**config.mk**
```make
export PLATFORM = ihp-sg13g2
export DESIGN_NAME = ttt_game_ctrl
export DESIGN_NICKNAME = d
export VERILOG_FILES = /design/src/rtl/ttt_pkg.sv /design/src/rtl/ttt_line_check.sv /design/src/rtl/ttt_game_ctrl.sv
export SDC_FILE = /design/constraint.sdc
export NUM_CORES = 1
export LEC_CHECK = 0
export ABC_AREA = 1
export BUFFER_PORTS_ARGS = -buffer_cell sg13g2_buf_2
export CORE_ASPECT_RATIO = 0.6
export CORE_UTILIZATION = 38
export DETAILED_ROUTE_END_ITERATION = 16
export HOLD_SLACK_MARGIN = 0.15
export PLACE_DENSITY_LB_ADDON = 0.08
export SLEW_MARGIN = 5
export SYNTH_ARGS = -nofsm -noshare
export SYNTH_HDL_FRONTEND = slang
export SYNTH_SLANG_ARGS = --single-unit
export TNS_END_PERCENT = 20
```
**constraint.sdc**
```tcl
create_clock -name freq -period 1.1 [get_ports freq]
set_input_delay 0.165 -clock freq [delete_from_list [all_inputs] [get_ports freq]]
set_output_delay 0.165 -clock freq [all_outputs]
set_load 0.03 [all_outputs]
```
**src/rtl/ttt_pkg.sv**
```systemverilog
// rtl/ttt_pkg.sv - shared encodings, line table and board helpers for the tic-tac-toe controller
package ttt_pkg;

    localparam int BOARD_W = 18;

    localparam logic [1:0] EMPTY = 2'd0;
    localparam logic [1:0] PX    = 2'd1;
    localparam logic [1:0] PO    = 2'd2;

    typedef enum logic [2:0] {
        S_IDLE  = 3'd0,
        S_PLAY  = 3'd1,
        S_CHECK = 3'd2,
        S_WIN   = 3'd3,
        S_DRAW  = 3'd4
    } state_t;

    // LINE_TABLE[k][j] is the j-th cell of line k; line 0 sits in the low bits
    localparam logic [7:0][2:0][3:0] LINE_TABLE = {
        {4'd6, 4'd4, 4'd2},
        {4'd8, 4'd4, 4'd0},
        {4'd8, 4'd5, 4'd2},
        {4'd7, 4'd4, 4'd1},
        {4'd6, 4'd3, 4'd0},
        {4'd8, 4'd7, 4'd6},
        {4'd5, 4'd4, 4'd3},
        {4'd2, 4'd1, 4'd0}
    };

    // Positions 9..15 read back as EMPTY so callers never slice past the board
    function automatic logic [1:0] get_cell(input logic [BOARD_W-1:0] b, input logic [3:0] pos);
        get_cell = EMPTY;
        for (int c = 0; c < 9; c++) begin
            if (pos == 4'(c)) begin
                get_cell = b[2*c +: 2];
            end
        end
    endfunction

endpackage

```
**src/rtl/ttt_line_check.sv**
```systemverilog
// rtl/ttt_line_check.sv - flags when all three cells of the selected line hold the given player
module ttt_line_check
    import ttt_pkg::*;
(
    input  logic [BOARD_W-1:0] board,
    input  logic [2:0]         line_idx,
    input  logic [1:0]         player,
    output logic               match
);

    always_comb begin
        match = 1'b1;
        for (int j = 0; j < 3; j++) begin
            if (get_cell(board, LINE_TABLE[line_idx][j]) != player) begin
                match = 1'b0;
            end
        end
    end

endmodule

```
**src/rtl/ttt_game_ctrl.sv**
```systemverilog
// rtl/ttt_game_ctrl.sv - tic-tac-toe game FSM: move entry, sequential line checking, win/draw detection
module ttt_game_ctrl
    import ttt_pkg::*;
#(
    parameter int FIRST_PLAYER = 1
) (
    input  logic               freq,
    input  logic               rst,
    input  logic               new_game,
    input  logic               key_valid,
    input  logic [3:0]         key_pos,
    output logic [BOARD_W-1:0] board,
    output logic [1:0]         turn,
    output logic [2:0]         game_state,
    output logic [1:0]         winner,
    output logic [3:0]         win_line,
    output logic [3:0]         moves,
    output logic               move_err
);

    localparam logic [1:0] FIRST = 2'(FIRST_PLAYER);

    state_t             state, state_n;
    logic [BOARD_W-1:0] board_n;
    logic [1:0]         turn_n, winner_n;
    logic [3:0]         win_line_n, moves_n;
    logic               move_err_n;
    logic [2:0]         line_idx, line_idx_n;
    logic               line_match;
    logic               key_ok;

    ttt_line_check u_line_check (
        .board    (board),
        .line_idx (line_idx),
        .player   (turn),
        .match    (line_match)
    );

    assign game_state = state;
    assign key_ok     = (key_pos <= 4'd8) && (get_cell(board, key_pos) == EMPTY);

    always_ff @(posedge freq or posedge rst) begin
        if (rst) begin
            state    <= S_IDLE;
            board    <= '0;
            turn     <= FIRST;
            winner   <= EMPTY;
            win_line <= 4'd0;
            moves    <= 4'd0;
            move_err <= 1'b0;
            line_idx <= 3'd0;
        end else begin
            state    <= state_n;
            board    <= board_n;
            turn     <= turn_n;
            winner   <= winner_n;
            win_line <= win_line_n;
            moves    <= moves_n;
            move_err <= move_err_n;
            line_idx <= line_idx_n;
        end
    end

    always_comb begin
        state_n    = state;
        board_n    = board;
        turn_n     = turn;
        winner_n   = winner;
        win_line_n = win_line;
        moves_n    = moves;
        move_err_n = 1'b0;
        line_idx_n = line_idx;

        // new_game overrides everything, including a coincident key
        if (new_game) begin
            state_n    = S_PLAY;
            board_n    = '0;
            turn_n     = FIRST;
            winner_n   = EMPTY;
            win_line_n = 4'd0;
            moves_n    = 4'd0;
            line_idx_n = 3'd0;
        end else begin
            case (state)
                S_PLAY: begin
                    if (key_valid) begin
                        if (key_ok) begin
                            for (int c = 0; c < 9; c++) begin
                                if (key_pos == 4'(c)) begin
                                    board_n[2*c +: 2] = turn;
                                end
                            end
                            moves_n    = moves + 4'd1;
                            line_idx_n = 3'd0;
                            state_n    = S_CHECK;
                        end else begin
                            move_err_n = 1'b1;
                        end
                    end
                end
                S_CHECK: begin
                    if (line_match) begin
                        state_n    = S_WIN;
                        winner_n   = turn;
                        win_line_n = {1'b0, line_idx};
                    end else if (line_idx == 3'd7) begin
                        if (moves == 4'd9) begin
                            state_n = S_DRAW;
                        end else begin
                            turn_n  = (turn == PX) ? PO : PX;
                            state_n = S_PLAY;
                        end
                    end else begin
                        line_idx_n = line_idx + 3'd1;
                    end
                end
                default: ;
            endcase
        end
    end

endmodule

```
**ihp-sg13g2_excerpts/config.mk**
```make
# Some lines of ihp-sg13g2/config.mk
# The design's config.mk overrides what is set with ?=.
export DONT_USE_CELLS += \
sg13g2_lgcp_1 \
sg13g2_sighold \
sg13g2_slgcp_1 \
sg13g2_dfrbp_2
export IO_PLACER_V ?= Metal2
export IO_PLACER_H ?= Metal3
export CORE_MARGIN ?= 17.5
export PLACE_DENSITY ?= 0.65
export MIN_ROUTING_LAYER    ?= Metal2
export MAX_ROUTING_LAYER    ?= Metal5
```
**ihp-sg13g2_excerpts/tech.lef**
```lef
# Some lines of ihp-sg13g2/lef/sg13g2_tech.lef
LAYER Metal1
  TYPE ROUTING ;
  DIRECTION HORIZONTAL ;
  PITCH 0.42 ;
  WIDTH 0.16 ;
END Metal1
LAYER Metal2
  TYPE ROUTING ;
  DIRECTION VERTICAL ;
  PITCH 0.48 ;
  WIDTH 0.20 ;
END Metal2
LAYER Metal3
  TYPE ROUTING ;
  DIRECTION HORIZONTAL ;
  PITCH 0.42 ;
  WIDTH 0.20 ;
END Metal3
LAYER Metal4
  TYPE ROUTING ;
  DIRECTION VERTICAL ;
  PITCH 0.48 ;
  WIDTH 0.20 ;
END Metal4
LAYER Metal5
  TYPE ROUTING ;
  DIRECTION HORIZONTAL ;
  PITCH 0.42 ;
  WIDTH 0.20 ;
END Metal5
# Some lines of ihp-sg13g2/lef/sg13g2_stdcell.lef
SITE CoreSite
  CLASS CORE ;
  SIZE 0.48 BY 3.78 ;
END CoreSite
```
**ihp-sg13g2_excerpts/setRC.tcl**
```tcl
# Some lines of ihp-sg13g2/setRC.tcl
# kohm/um and pF/um, for estimates until the routed wires are extracted.
set_layer_rc -layer Metal2 -resistance 2.53519E-03 -capacitance 1.69121E-04
set_layer_rc -layer Metal3 -resistance 1.54329E-03 -capacitance 1.82832E-04
set_layer_rc -layer Metal4 -resistance 6.31424E-04 -capacitance 1.66454E-04
set_layer_rc -layer Metal5 -resistance 6.84051E-04 -capacitance 8.57431E-05
set_wire_rc -signal -resistance 2.07259E-03 -capacitance 1.73072E-04
set_wire_rc -clock -resistance 2.48603E-03 -capacitance 1.44812E-04
```
**ihp-sg13g2_excerpts/cells.lib**
```liberty
/* An excerpt, not the whole library; the values are those that the flow read. Cells: for some kinds
   of gate, the type with the most instances after synthesis. Some cells of the worst setup path
   after layout are included. Delay tables are given for some arcs of that path, cut to the rows and
   columns near its slews and loads. Everything else is left out. */
/* ihp-sg13g2/lib/sg13g2_stdcell_typ_1p20V_25C.lib */
library (sg13g2_stdcell_typ_1p20V_25C) {
  delay_model : table_lookup;
  capacitive_load_unit (1,pf);
  leakage_power_unit : "1pW";
  time_unit : "1ns";
  voltage_unit : "1V";
  input_threshold_pct_fall : 50;
  input_threshold_pct_rise : 50;
  nom_temperature : 25;
  nom_voltage : 1.2;
  output_threshold_pct_fall : 50;
  output_threshold_pct_rise : 50;
  slew_lower_threshold_pct_fall : 20;
  slew_lower_threshold_pct_rise : 20;
  slew_upper_threshold_pct_fall : 80;
  slew_upper_threshold_pct_rise : 80;
  operating_conditions (sg13g2_stdcell_typ_1p20V_25C) {
    process : 1;
    temperature : 25;
    voltage : 1.2;
  }
  lu_table_template (TIMING_DELAY_7x7ds1) {
    variable_1 : input_net_transition;
    variable_2 : total_output_net_capacitance;
  }
  cell (sg13g2_buf_1) {
    area : 7.2576;
    pin (X) {
      direction : "output";
      function : "A";
      timing () {
        related_pin : "A";
        timing_sense : positive_unate;
        timing_type : combinational;
        cell_rise (TIMING_DELAY_7x7ds1) {
          index_1 ("0.0186, 0.0966");
          index_2 ("0.001, 0.0234, 0.039");
          values ( \
            "0.0497009, 0.115315, 0.158891", \
            "0.0829743, 0.149228, 0.192875" \
          );
        }
      }
    }
    pin (A) {
      direction : "input";
      capacitance : 0.00226339;
    }
  }
  cell (sg13g2_dfrbpq_1) {
    area : 48.9888;
    cell_leakage_power : 510.516;
    pin (Q) {
      direction : "output";
      function : "IQ";
    }
    pin (CLK) {
      direction : "input";
      capacitance : 0.00276968;
    }
    pin (D) {
      direction : "input";
      capacitance : 0.00141962;
    }
    pin (RESET_B) {
      direction : "input";
      capacitance : 0.00508666;
    }
    ff (IQ,IQN) {
      clear : "RESET_B'";
      clocked_on : "CLK";
      next_state : "D";
    }
  }
  cell (sg13g2_dfrbpq_2) {
    area : 50.8032;
    pin (Q) {
      direction : "output";
      function : "IQ";
      timing () {
        related_pin : "CLK";
        timing_sense : non_unate;
        timing_type : rising_edge;
        cell_fall (TIMING_DELAY_7x7ds1) {
          index_1 ("0.0186, 0.0966, 0.174");
          index_2 ("0.001, 0.0468, 0.078");
          values ( \
            "0.166796, 0.229169, 0.264228", \
            "0.204373, 0.266674, 0.301771", \
            "0.229688, 0.291984, 0.327085" \
          );
        }
      }
    }
    pin (CLK) {
      direction : "input";
      capacitance : 0.00277906;
    }
    pin (D) {
      direction : "input";
      capacitance : 0.00142328;
    }
    pin (RESET_B) {
      direction : "input";
      capacitance : 0.00513072;
    }
    ff (IQ,IQN) {
      clear : "RESET_B'";
      clocked_on : "CLK";
      next_state : "D";
    }
  }
  cell (sg13g2_nand2_1) {
    area : 7.2576;
    cell_leakage_power : 81.2456;
    pin (Y) {
      direction : "output";
      function : "!(A*B)";
      timing () {
        related_pin : "A";
        timing_sense : negative_unate;
        timing_type : combinational;
        cell_rise (TIMING_DELAY_7x7ds1) {
          index_1 ("0.0186, 0.0966, 0.174");
          index_2 ("0.001, 0.0234");
          values ( \
            "0.022718, 0.0868603", \
            "0.0437056, 0.129513", \
            "0.0541793, 0.163308" \
          );
        }
      }
    }
    pin (A) {
      direction : "input";
      capacitance : 0.00288593;
    }
    pin (B) {
      direction : "input";
      capacitance : 0.00297812;
    }
  }
  cell (sg13g2_nand2_2) {
    area : 10.8864;
    pin (Y) {
      direction : "output";
      function : "!(A*B)";
      timing () {
        related_pin : "B";
        timing_sense : negative_unate;
        timing_type : combinational;
        cell_fall (TIMING_DELAY_7x7ds1) {
          index_1 ("0.0186, 0.0966, 0.174");
          index_2 ("0.001, 0.0468, 0.078");
          values ( \
            "0.0335398, 0.133185, 0.199677", \
            "0.0573555, 0.170153, 0.237361", \
            "0.0707263, 0.201703, 0.271956" \
          );
        }
      }
    }
    pin (A) {
      direction : "input";
      capacitance : 0.00559162;
    }
    pin (B) {
      direction : "input";
      capacitance : 0.00571313;
    }
  }
  cell (sg13g2_nand3_1) {
    area : 9.072;
    pin (Y) {
      direction : "output";
      function : "!(A*B*C)";
      timing () {
        related_pin : "B";
        timing_sense : negative_unate;
        timing_type : combinational;
        cell_fall (TIMING_DELAY_7x7ds1) {
          index_1 ("0.0186, 0.0966, 0.174");
          index_2 ("0.001, 0.0234, 0.039");
          values ( \
            "0.0533148, 0.188643, 0.281644", \
            "0.0793009, 0.223065, 0.316535", \
            "0.0964369, 0.254611, 0.349713" \
          );
        }
      }
    }
    pin (A) {
      direction : "input";
      capacitance : 0.00287977;
    }
    pin (B) {
      direction : "input";
      capacitance : 0.00300949;
    }
    pin (C) {
      direction : "input";
      capacitance : 0.00297917;
    }
  }
  cell (sg13g2_nor2_1) {
    area : 7.2576;
    cell_leakage_power : 82.9235;
    pin (Y) {
      direction : "output";
      function : "!(A+B)";
      timing () {
        related_pin : "B";
        timing_sense : negative_unate;
        timing_type : combinational;
        cell_fall (TIMING_DELAY_7x7ds1) {
          index_1 ("0.0186, 0.0966");
          index_2 ("0.001, 0.0234");
          values ( \
            "0.0219387, 0.0737406", \
            "0.0431965, 0.119781" \
          );
        }
      }
    }
    pin (A) {
      direction : "input";
      capacitance : 0.00304068;
    }
    pin (B) {
      direction : "input";
      capacitance : 0.00291906;
    }
  }
}
```
Word-level counts from Yosys, hierarchy flattened
Memory sizes are Yosys's and may differ from the RTL's.
Cells that the tools add are included.
{"block": "word_totals", "mem_count": 1, "reg_bits": 37, "wordCells": 190, "rom_bits": 96, "in_bits": 8}
{"block": "op_classes", "n_eq_ne": 47, "n_addsub": 2, "n_lt_le_gt_ge": 2, "n_reduce_logical": 36, "muxes": 86}
{"name": "(name not given)", "words": 8, "word_bits": 12, "read_ports": 1, "rd_ports_with_merged_regs": 0, "write_ports": 0, "line": "ttt_line_check.sv:14", "rtl": "if (get_cell(board, LINE_TABLE[line_idx][j]) != player) begin"}
{"operator": "2-bit two-way mux", "n": 54}
{"operator": "18-bit two-way mux", "n": 4}
{"operator": "4-bit by 3-bit equality test with 1-bit output (second input constant)", "n": 16}
{"operator": "4-bit AND reduction", "n": 11}
{"operator": "3-bit two-way mux", "n": 11}
{"operator": "4-bit by 2-bit equality test with 1-bit output (second input constant)", "n": 8}
{"operator": "2-bit nonzero test", "n": 15}
{"operator": "4-bit two-way mux", "n": 7}
{"operator": "4-bit equality test (second input constant)", "n": 5}
{"operator": "4-bit by 1-bit equality test with 1-bit output (second input constant)", "n": 4}
{"operator": "4-bit logical NOT", "n": 4}
{"operator": "12-bit two-way mux", "n": 1}
{"operator": "3-bit inequality test (second input constant)", "n": 4}
{"operator": "3-bit one-hot mux with 2 select lines", "n": 2}
{"operator": "1-bit two-way mux", "n": 7}
{"operator": "2-bit inequality test", "n": 3}
{"operator": "5-bit AND reduction", "n": 1}
{"operator": "4-bit by 1-bit adder with 4-bit output (second input constant)", "n": 1}
{"operator": "4-bit <= comparator (second input constant)", "n": 1}
{"operator": "3-bit by 4-bit < comparator with 1-bit output (second input constant)", "n": 1}
{"operator": "2-bit inequality test (second input constant)", "n": 2}
{"operator": "4-bit inequality test (second input constant)", "n": 1}
{"operator": "3-bit by 1-bit adder with 3-bit output (second input constant)", "n": 1}
{"operator": "3-bit by 1-bit equality test with 1-bit output (second input constant)", "n": 1}
{"operator": "other kinds (8)", "n": 8}

Depth between registers and ports, before layout
{"block": "depth", "depth_word": 19, "ltp_mapped": 16}

Hierarchy
A second synthesis with hierarchy kept.
{"block": "hier_totals", "cells_unflattened": 380, "area_unflattened_um2": 4840.8}
{"module": "ttt_game_ctrl", "seq_area_each_um2": 1763.6, "area_per_inst_um2": 3781.2, "cells_per_inst": 264, "instances": 1}
{"module": "ttt_line_check", "seq_area_each_um2": 0.0, "area_per_inst_um2": 1059.6, "cells_per_inst": 116, "instances": 1}

Least setup slack after synthesis
OpenSTA, ideal clock, no wires.
{"block": "synth_timing", "path_kind": "flip-flop to flip-flop", "from": "register board[17]", "to": "register board[10]", "setup_ns": 0.130, "setup_slack_ns": -0.187, "arrival_time_ns": 1.158, "stages_incl_launch_ff": 9, "path_cell_list": "dfrbpq_1 > nor2_1 > nor2b_1 > o21ai_1 > nor2_2 > nand3_1 > o21ai_1 > nand2_1 > o21ai_1"}
{"block": "synth_between", "elab_chain_cells": 5}
{"element": "from (decl)", "line": "ttt_game_ctrl.sv:12", "rtl": "output logic [BOARD_W-1:0] board,"}
{"element": "from (signal assigned)", "line": "ttt_game_ctrl.sv:54", "rtl": "board <= board_n;"}
{"element": "2-bit two-way mux", "line": "ttt_pkg.sv:34", "rtl": "if (pos == 4'(c)) begin"}
{"element": "2-bit logical NOT", "line": "ttt_game_ctrl.sv:40", "rtl": "assign key_ok = (key_pos <= 4'd8) && (get_cell(board, key_pos) == EMPTY);"}
{"element": "1-bit logical AND", "line": "ttt_game_ctrl.sv:40"}
{"element": "2-bit nonzero test (no line)"}
{"element": "4-bit AND reduction (no line)"}
Every way passes these cells.
A chain may end at the register's enable or synchronous reset.

Final worst setup path
{"block": "layout_timing", "from": "register line_idx[0]", "to": "register state[1] (netlist: game_state[1])"}
{"block": "layout_between", "elab_chain_cells": 19, "word_cells_on_any_way": 68, "classes_between": "29 x eq/ne; 34 x mux; 4 x reduce/logical; 1 x memory"}
{"element": "from (decl)", "line": "ttt_game_ctrl.sv:28", "rtl": "logic [2:0] line_idx, line_idx_n;"}
{"element": "from (signal assigned)", "line": "ttt_game_ctrl.sv:60", "rtl": "line_idx <= line_idx_n;"}
{"element": "memory 8 x 12 bit"}
{"element": "12-bit two-way mux (not written as such)", "line": "ttt_line_check.sv:14"}
{"element": "4-bit logical NOT", "line": "ttt_pkg.sv:34"}
{"element": "2-bit two-way mux (9 in series)", "line": "ttt_pkg.sv:34"}
{"element": "2-bit inequality test", "line": "ttt_line_check.sv:14"}
{"element": "1-bit two-way mux (3 in series)", "line": "ttt_line_check.sv:14"}
{"element": "3-bit two-way mux", "line": "ttt_game_ctrl.sv:102", "rtl": "if (line_match) begin"}
{"element": "3-bit one-hot mux with 2 select lines", "line": "ttt_game_ctrl.sv:84", "rtl": "case (state)"}
{"element": "3-bit two-way mux", "line": "ttt_game_ctrl.sv:75", "rtl": "if (new_game) begin"}
{"element": "to (signal assigned)", "line": "ttt_game_ctrl.sv:53", "rtl": "state <= state_n;"}
{"element": "to (decl)", "line": "ttt_game_ctrl.sv:23", "rtl": "state_t state, state_n;"}
Parallel ways exist; a longest one is shown, timed or not. The select of a mux whose other input is x is not followed.

Cells and area after synthesis, for the excerpt's cell types
{"cell": "nand2_1", "n": 80, "area_um2": 580.6}
{"cell": "nor2_1", "n": 43, "area_um2": 312.1}
{"cell": "nand3_1", "n": 38, "area_um2": 344.7}
{"cell": "dfrbpq_1", "n": 36, "area_um2": 1763.6}
{"cell": "nand2_2", "n": 12, "area_um2": 130.6}
{"cell": "buf_1", "n": 5, "area_um2": 36.3}
{"cell": "types not in the excerpt (16)", "n": 126, "area_um2": 1114.0}
{"cell": "total", "n": 340, "area_um2": 4282.0}

Cell delays on the worst setup path of the routed design
With extracted wires. A load is pins plus wire; the timer also models wire resistance, so a delay can differ from the table's value at that load.
{"block": "layout_path_start", "path_kind": "flip-flop to flip-flop", "launch_clock_arrival_ns": 0.2241}
{"cell": "dfrbpq_2", "arc": "CLK to Q", "edges": "rise to fall", "input_wire_delay_ns": 0.0000, "input_transition_ns": 0.0385, "load_cap_pF": 0.0327, "cell_delay_ns": 0.2191, "out_arrival_ns": 0.4432}
{"cell": "buf_8", "arc": "A to X", "edges": "fall to fall", "input_wire_delay_ns": 0.0006, "input_transition_ns": 0.0626, "load_cap_pF": 0.0217, "cell_delay_ns": 0.0913, "out_arrival_ns": 0.5351}
{"cell": "nor2_2", "arc": "A to Y", "edges": "fall to rise", "input_wire_delay_ns": 0.0002, "input_transition_ns": 0.0248, "load_cap_pF": 0.0274, "cell_delay_ns": 0.1201, "out_arrival_ns": 0.6554}
{"cell": "nand2_1", "arc": "A to Y", "edges": "rise to fall", "input_wire_delay_ns": 0.0003, "input_transition_ns": 0.1270, "load_cap_pF": 0.0112, "cell_delay_ns": 0.1131, "out_arrival_ns": 0.7688}
{"cell": "nor2_1", "arc": "B to Y", "edges": "fall to rise", "input_wire_delay_ns": 0.0001, "input_transition_ns": 0.0898, "load_cap_pF": 0.0048, "cell_delay_ns": 0.0810, "out_arrival_ns": 0.8499}
{"cell": "nor2_1", "arc": "A to Y", "edges": "rise to fall", "input_wire_delay_ns": 0.0001, "input_transition_ns": 0.0690, "load_cap_pF": 0.0036, "cell_delay_ns": 0.0496, "out_arrival_ns": 0.8995}
{"cell": "nand2_1", "arc": "A to Y", "edges": "fall to rise", "input_wire_delay_ns": 0.0000, "input_transition_ns": 0.0314, "load_cap_pF": 0.0048, "cell_delay_ns": 0.0375, "out_arrival_ns": 0.9371}
{"cell": "nor2_1", "arc": "B to Y", "edges": "rise to fall", "input_wire_delay_ns": 0.0000, "input_transition_ns": 0.0352, "load_cap_pF": 0.0065, "cell_delay_ns": 0.0405, "out_arrival_ns": 0.9776}
{"cell": "nor2_2", "arc": "B to Y", "edges": "fall to rise", "input_wire_delay_ns": 0.0001, "input_transition_ns": 0.0354, "load_cap_pF": 0.0089, "cell_delay_ns": 0.0604, "out_arrival_ns": 1.0381}
{"cell": "nand2_2", "arc": "B to Y", "edges": "rise to fall", "input_wire_delay_ns": 0.0001, "input_transition_ns": 0.0550, "load_cap_pF": 0.0066, "cell_delay_ns": 0.0575, "out_arrival_ns": 1.0957}
{"cell": "nand2_2", "arc": "B to Y", "edges": "fall to rise", "input_wire_delay_ns": 0.0001, "input_transition_ns": 0.0402, "load_cap_pF": 0.0173, "cell_delay_ns": 0.0565, "out_arrival_ns": 1.1523}
{"cell": "buf_1", "arc": "A to X", "edges": "rise to rise", "input_wire_delay_ns": 0.0002, "input_transition_ns": 0.0499, "load_cap_pF": 0.0049, "cell_delay_ns": 0.0745, "out_arrival_ns": 1.2269}
{"cell": "nand3_1", "arc": "B to Y", "edges": "rise to fall", "input_wire_delay_ns": 0.0000, "input_transition_ns": 0.0303, "load_cap_pF": 0.0102, "cell_delay_ns": 0.1131, "out_arrival_ns": 1.3400}
{"cell": "buf_1", "arc": "A to X", "edges": "fall to fall", "input_wire_delay_ns": 0.0001, "input_transition_ns": 0.1063, "load_cap_pF": 0.0057, "cell_delay_ns": 0.0998, "out_arrival_ns": 1.4399}
{"cell": "nand2_1", "arc": "A to Y", "edges": "fall to rise", "input_wire_delay_ns": 0.0000, "input_transition_ns": 0.0296, "load_cap_pF": 0.0036, "cell_delay_ns": 0.0336, "out_arrival_ns": 1.4736}
{"cell": "nand2_1", "arc": "B to Y", "edges": "rise to fall", "input_wire_delay_ns": 0.0000, "input_transition_ns": 0.0377, "load_cap_pF": 0.0033, "cell_delay_ns": 0.0509, "out_arrival_ns": 1.5245}
{"cell": "nand2_1", "arc": "A to Y", "edges": "fall to rise", "input_wire_delay_ns": 0.0000, "input_transition_ns": 0.0473, "load_cap_pF": 0.0020, "cell_delay_ns": 0.0338, "out_arrival_ns": 1.5583}
{"block": "layout_capture", "arrival_time_ns": 1.5583, "required_ns": 1.2230, "setup_slack_ns": -0.3353}

==> flow_summary.yaml <==
pwr:
  power_density_mw_per_mm2: 745
  total_power_uw: 4380
  power_leakage_uw: 0.336
  vdd_drop_max_v: 0.00631
cts:
  cts_tree: "built"
  h-tree-depth: 3
  cts_num_sinks: 36
  cts_buffer_depth: 2
  worstSkewPairLatency_ns: 0.24
  root_buffer: "buf_4"
  clkTransAtPathRegs_ns: 0.05
  cts_made_buffers: 9
drt:
  dr_total_vias: 2624
  routed_via_density: 5.30
  post_drt_wl_per_cell_um: 21.7
  highest_layer: "Metal4"
  drt_first_pass_iters: 4
  wl_mm: 10.8
  metal3_length_mm: 5.62
  drtIter0Drc: 134
  postRouteAntennaNets: 0
  remaining_drc_errors: 0
  wl_metal4_um: 124
  wl_metal2_mm: 5.01
timing:
  fanout_violations: 0
  maxSlewViolCount: 0
  slew_headroom_pct: 89.3
  worstMarginPinSlew_ns: 0.267
  setup_viol: 35
  max_freq_mhz: 697
  timing.final.crit_share_pct: 130
  setup_ws_ns: -0.335
  hold_viol: 0
  fin_crit_ns: 1.44
  skew_ns: 0.0121
  grt_setup_unrepaired: "yes"
floorplan:
  die-area_sq_mm: 0.0202
  row_count: 21
  tap_cells: 0
  core_area_sq_mm: 0.0108
  die_h_um: 117
  initial_core_util_pct: 39.6
  io_pins: 42
  die_x_um: 172
place:
  placed_cell_area_sq_mm: 0.00539
  placedCellCount: 472
  pre_cts_slack_ns: -0.337
  place_hpwl_mm: 8.63
  gp_routability_congestion: 0.471
  port_buffers: 40
synth:
  synth_comb_area_leader: "simple AND/OR/NAND/NOR gates"
  avgSynthCellArea_sq_um: 12.6
  muxShareOfSynthArea_pct: 0
  yosys.area_share.xor_xnor_pct: 0.678
  synth_compound_area_share_pct: 9.53
  synth_fp_nets: 348
  yosys.cell_types.count: 22
  yosysSeqAreaShare_pct: 41.2
  ys_ff_latch: 36
  synthCells: 340
  synthSimpleGateAreaFrac_pct: 40.9
  netlist_area_sq_mm: 0.00428
  ys_warn_count: 1
layout:
  fin_area_sq_mm: 0.00589
  fillCellCount: 663
  drive_gt1_share_pct: 32.7
  area_delta_synth_final_pct: 37.5
  final_nets: 498
  diodes: 0
  stdcell_count: 495
status:
  violations: "setup timing"
  status: "finished with violations"
setup_path:
  startpoint_type: "flop"
  crit_fanout: 5
  crit_arrival_ns: 1.56
  required_ns: 1.22
  setup.worst_path.class: "flop to flop"
  crit_path_end_kind: "flop"
min_path:
  hp-class: "primary input to flop"
grt:
  grt_pass1_vias: 2776
  overflow: 0
  track_usage_pct: 7.54
  grt_pass1_wl_mm: 17.1
  grt_max_degree: 9
  antenna_found_initial: 0
run:
  cap_violations: 0
[cells in the mapped netlist (all sizes together)]
master  instances  share of area [%]
nand3          38                8.1
nor3           19                4.5
tielo           1               0.17
nor2b           8                1.7
nand4           3               0.76
nor2           49                8.8
dfrbpq         36                 41
xnor2           2               0.68
inv            36                5.0
nand2          92                 17
a21oi          11                2.3
o21ai          34                7.2
buf             9                2.5
nand2b          2               0.42
[critical path, stage by stage (launching register included)]
cell and delay [ns]:
dfrbpq_2 0.22, buf_8 0.09, nor2_2 0.12, nand2_1 0.11, nor2_1 0.08, nor2_1 0.05, nand2_1 0.04, nor2_1 0.04
nor2_2 0.06, nand2_2 0.06, nand2_2 0.06, buf_1 0.07, nand3_1 0.11, buf_1 0.10, nand2_1 0.03, nand2_1 0.05
nand2_1 0.03
[cell families after synthesis]
group / Yosys count
AOI/OAI and AO/OA: 45
xor gates and xnor gates: 2
buffers and inverters: 45
DFF: 36
other: 1
and+or+nand+nor: 211
[cell usage in the layout (no fill, tap or decap), drive strengths merged]
| cell | n |
|---|---|
| a21oi | 11 |
| buf | 160 |
| dfrbpq | 36 |
| inv | 40 |
| nand2 | 92 |
| nand2b | 2 |
| nand3 | 38 |
| nand4 | 3 |
| nor2 | 49 |
| nor2b | 8 |
| nor3 | 19 |
| o21ai | 34 |
| tielo | 1 |
| xnor2 | 2 |
[sequential cells by signal (all words and copies together) (netlist names)]
signal and flops:
board 18, moves 4, game_state 3, line_idx 3
win_line 3, turn 2, winner 2, move_err 1
[power by group]
part,internal (uW),switching (uW)
Sequential,2090,129
Combinational,574,902
Clock,342,348
[what timing repair did]
item,in CTS,in global routing
setup endpoints to repair,35,35
pin swaps,7,13
hold buffers,0,0
setup buffers,3,4
gates resized for setup,27,33
cloned,0,0
[metrics by stage]
step / hold WS (ns) / utilization (%) / TNS, ns
after global routing: 0.220 / 54.4 / -9.00
final: 0.223 / 54.4 / -5.12
after CTS: 0.211 / 52.6 / -4.74
after detailed placement: 0.287 / 49.8 / -9.09
after global placement: 0.285 / 49.8 / -9.16
after floorplan: 0.288 / - / -2.72
[final cells by class]
cell class / instances / area [sq um] / area share, %
multi-input cells: 258 / 2360 / 40.1
flip-flops and latches: 36 / 1800 / 30.5
repair buffers: 148 / 1300 / 22.1
inverters: 36 / 250 / 4.25
clock buffers: 12 / 152 / 2.59
clock inverters: 4 / 21.8 / 0.370
tie cells: 1 / 7.26 / 0.123
[path summary, 6_finish.rpt]
check / from / to / slack [ns] / cells past startpoint
hold reg to reg: win_line[1] / win_line[1] / 0.29 / 2
hold / removal: key_valid / move_err / 0.22 / 5
setup reg to reg: line_idx[0] / game_state[1] / -0.34 / 16
min in group asynchronous: rst / turn[0] / 0.26 / 2
max in group asynchronous: rst / win_line[0] / 0.52 / 3
setup / recovery: line_idx[0] / game_state[1] / -0.34 / 16
[routing by layer]
layer   global-route usage, %  up-vias
Metal5                      0        -
Metal2                   15.8     1162
Metal1                      -     1429
Metal3                   14.4       33
Metal4                      0        0
Power figures use the tool's default switching activity.
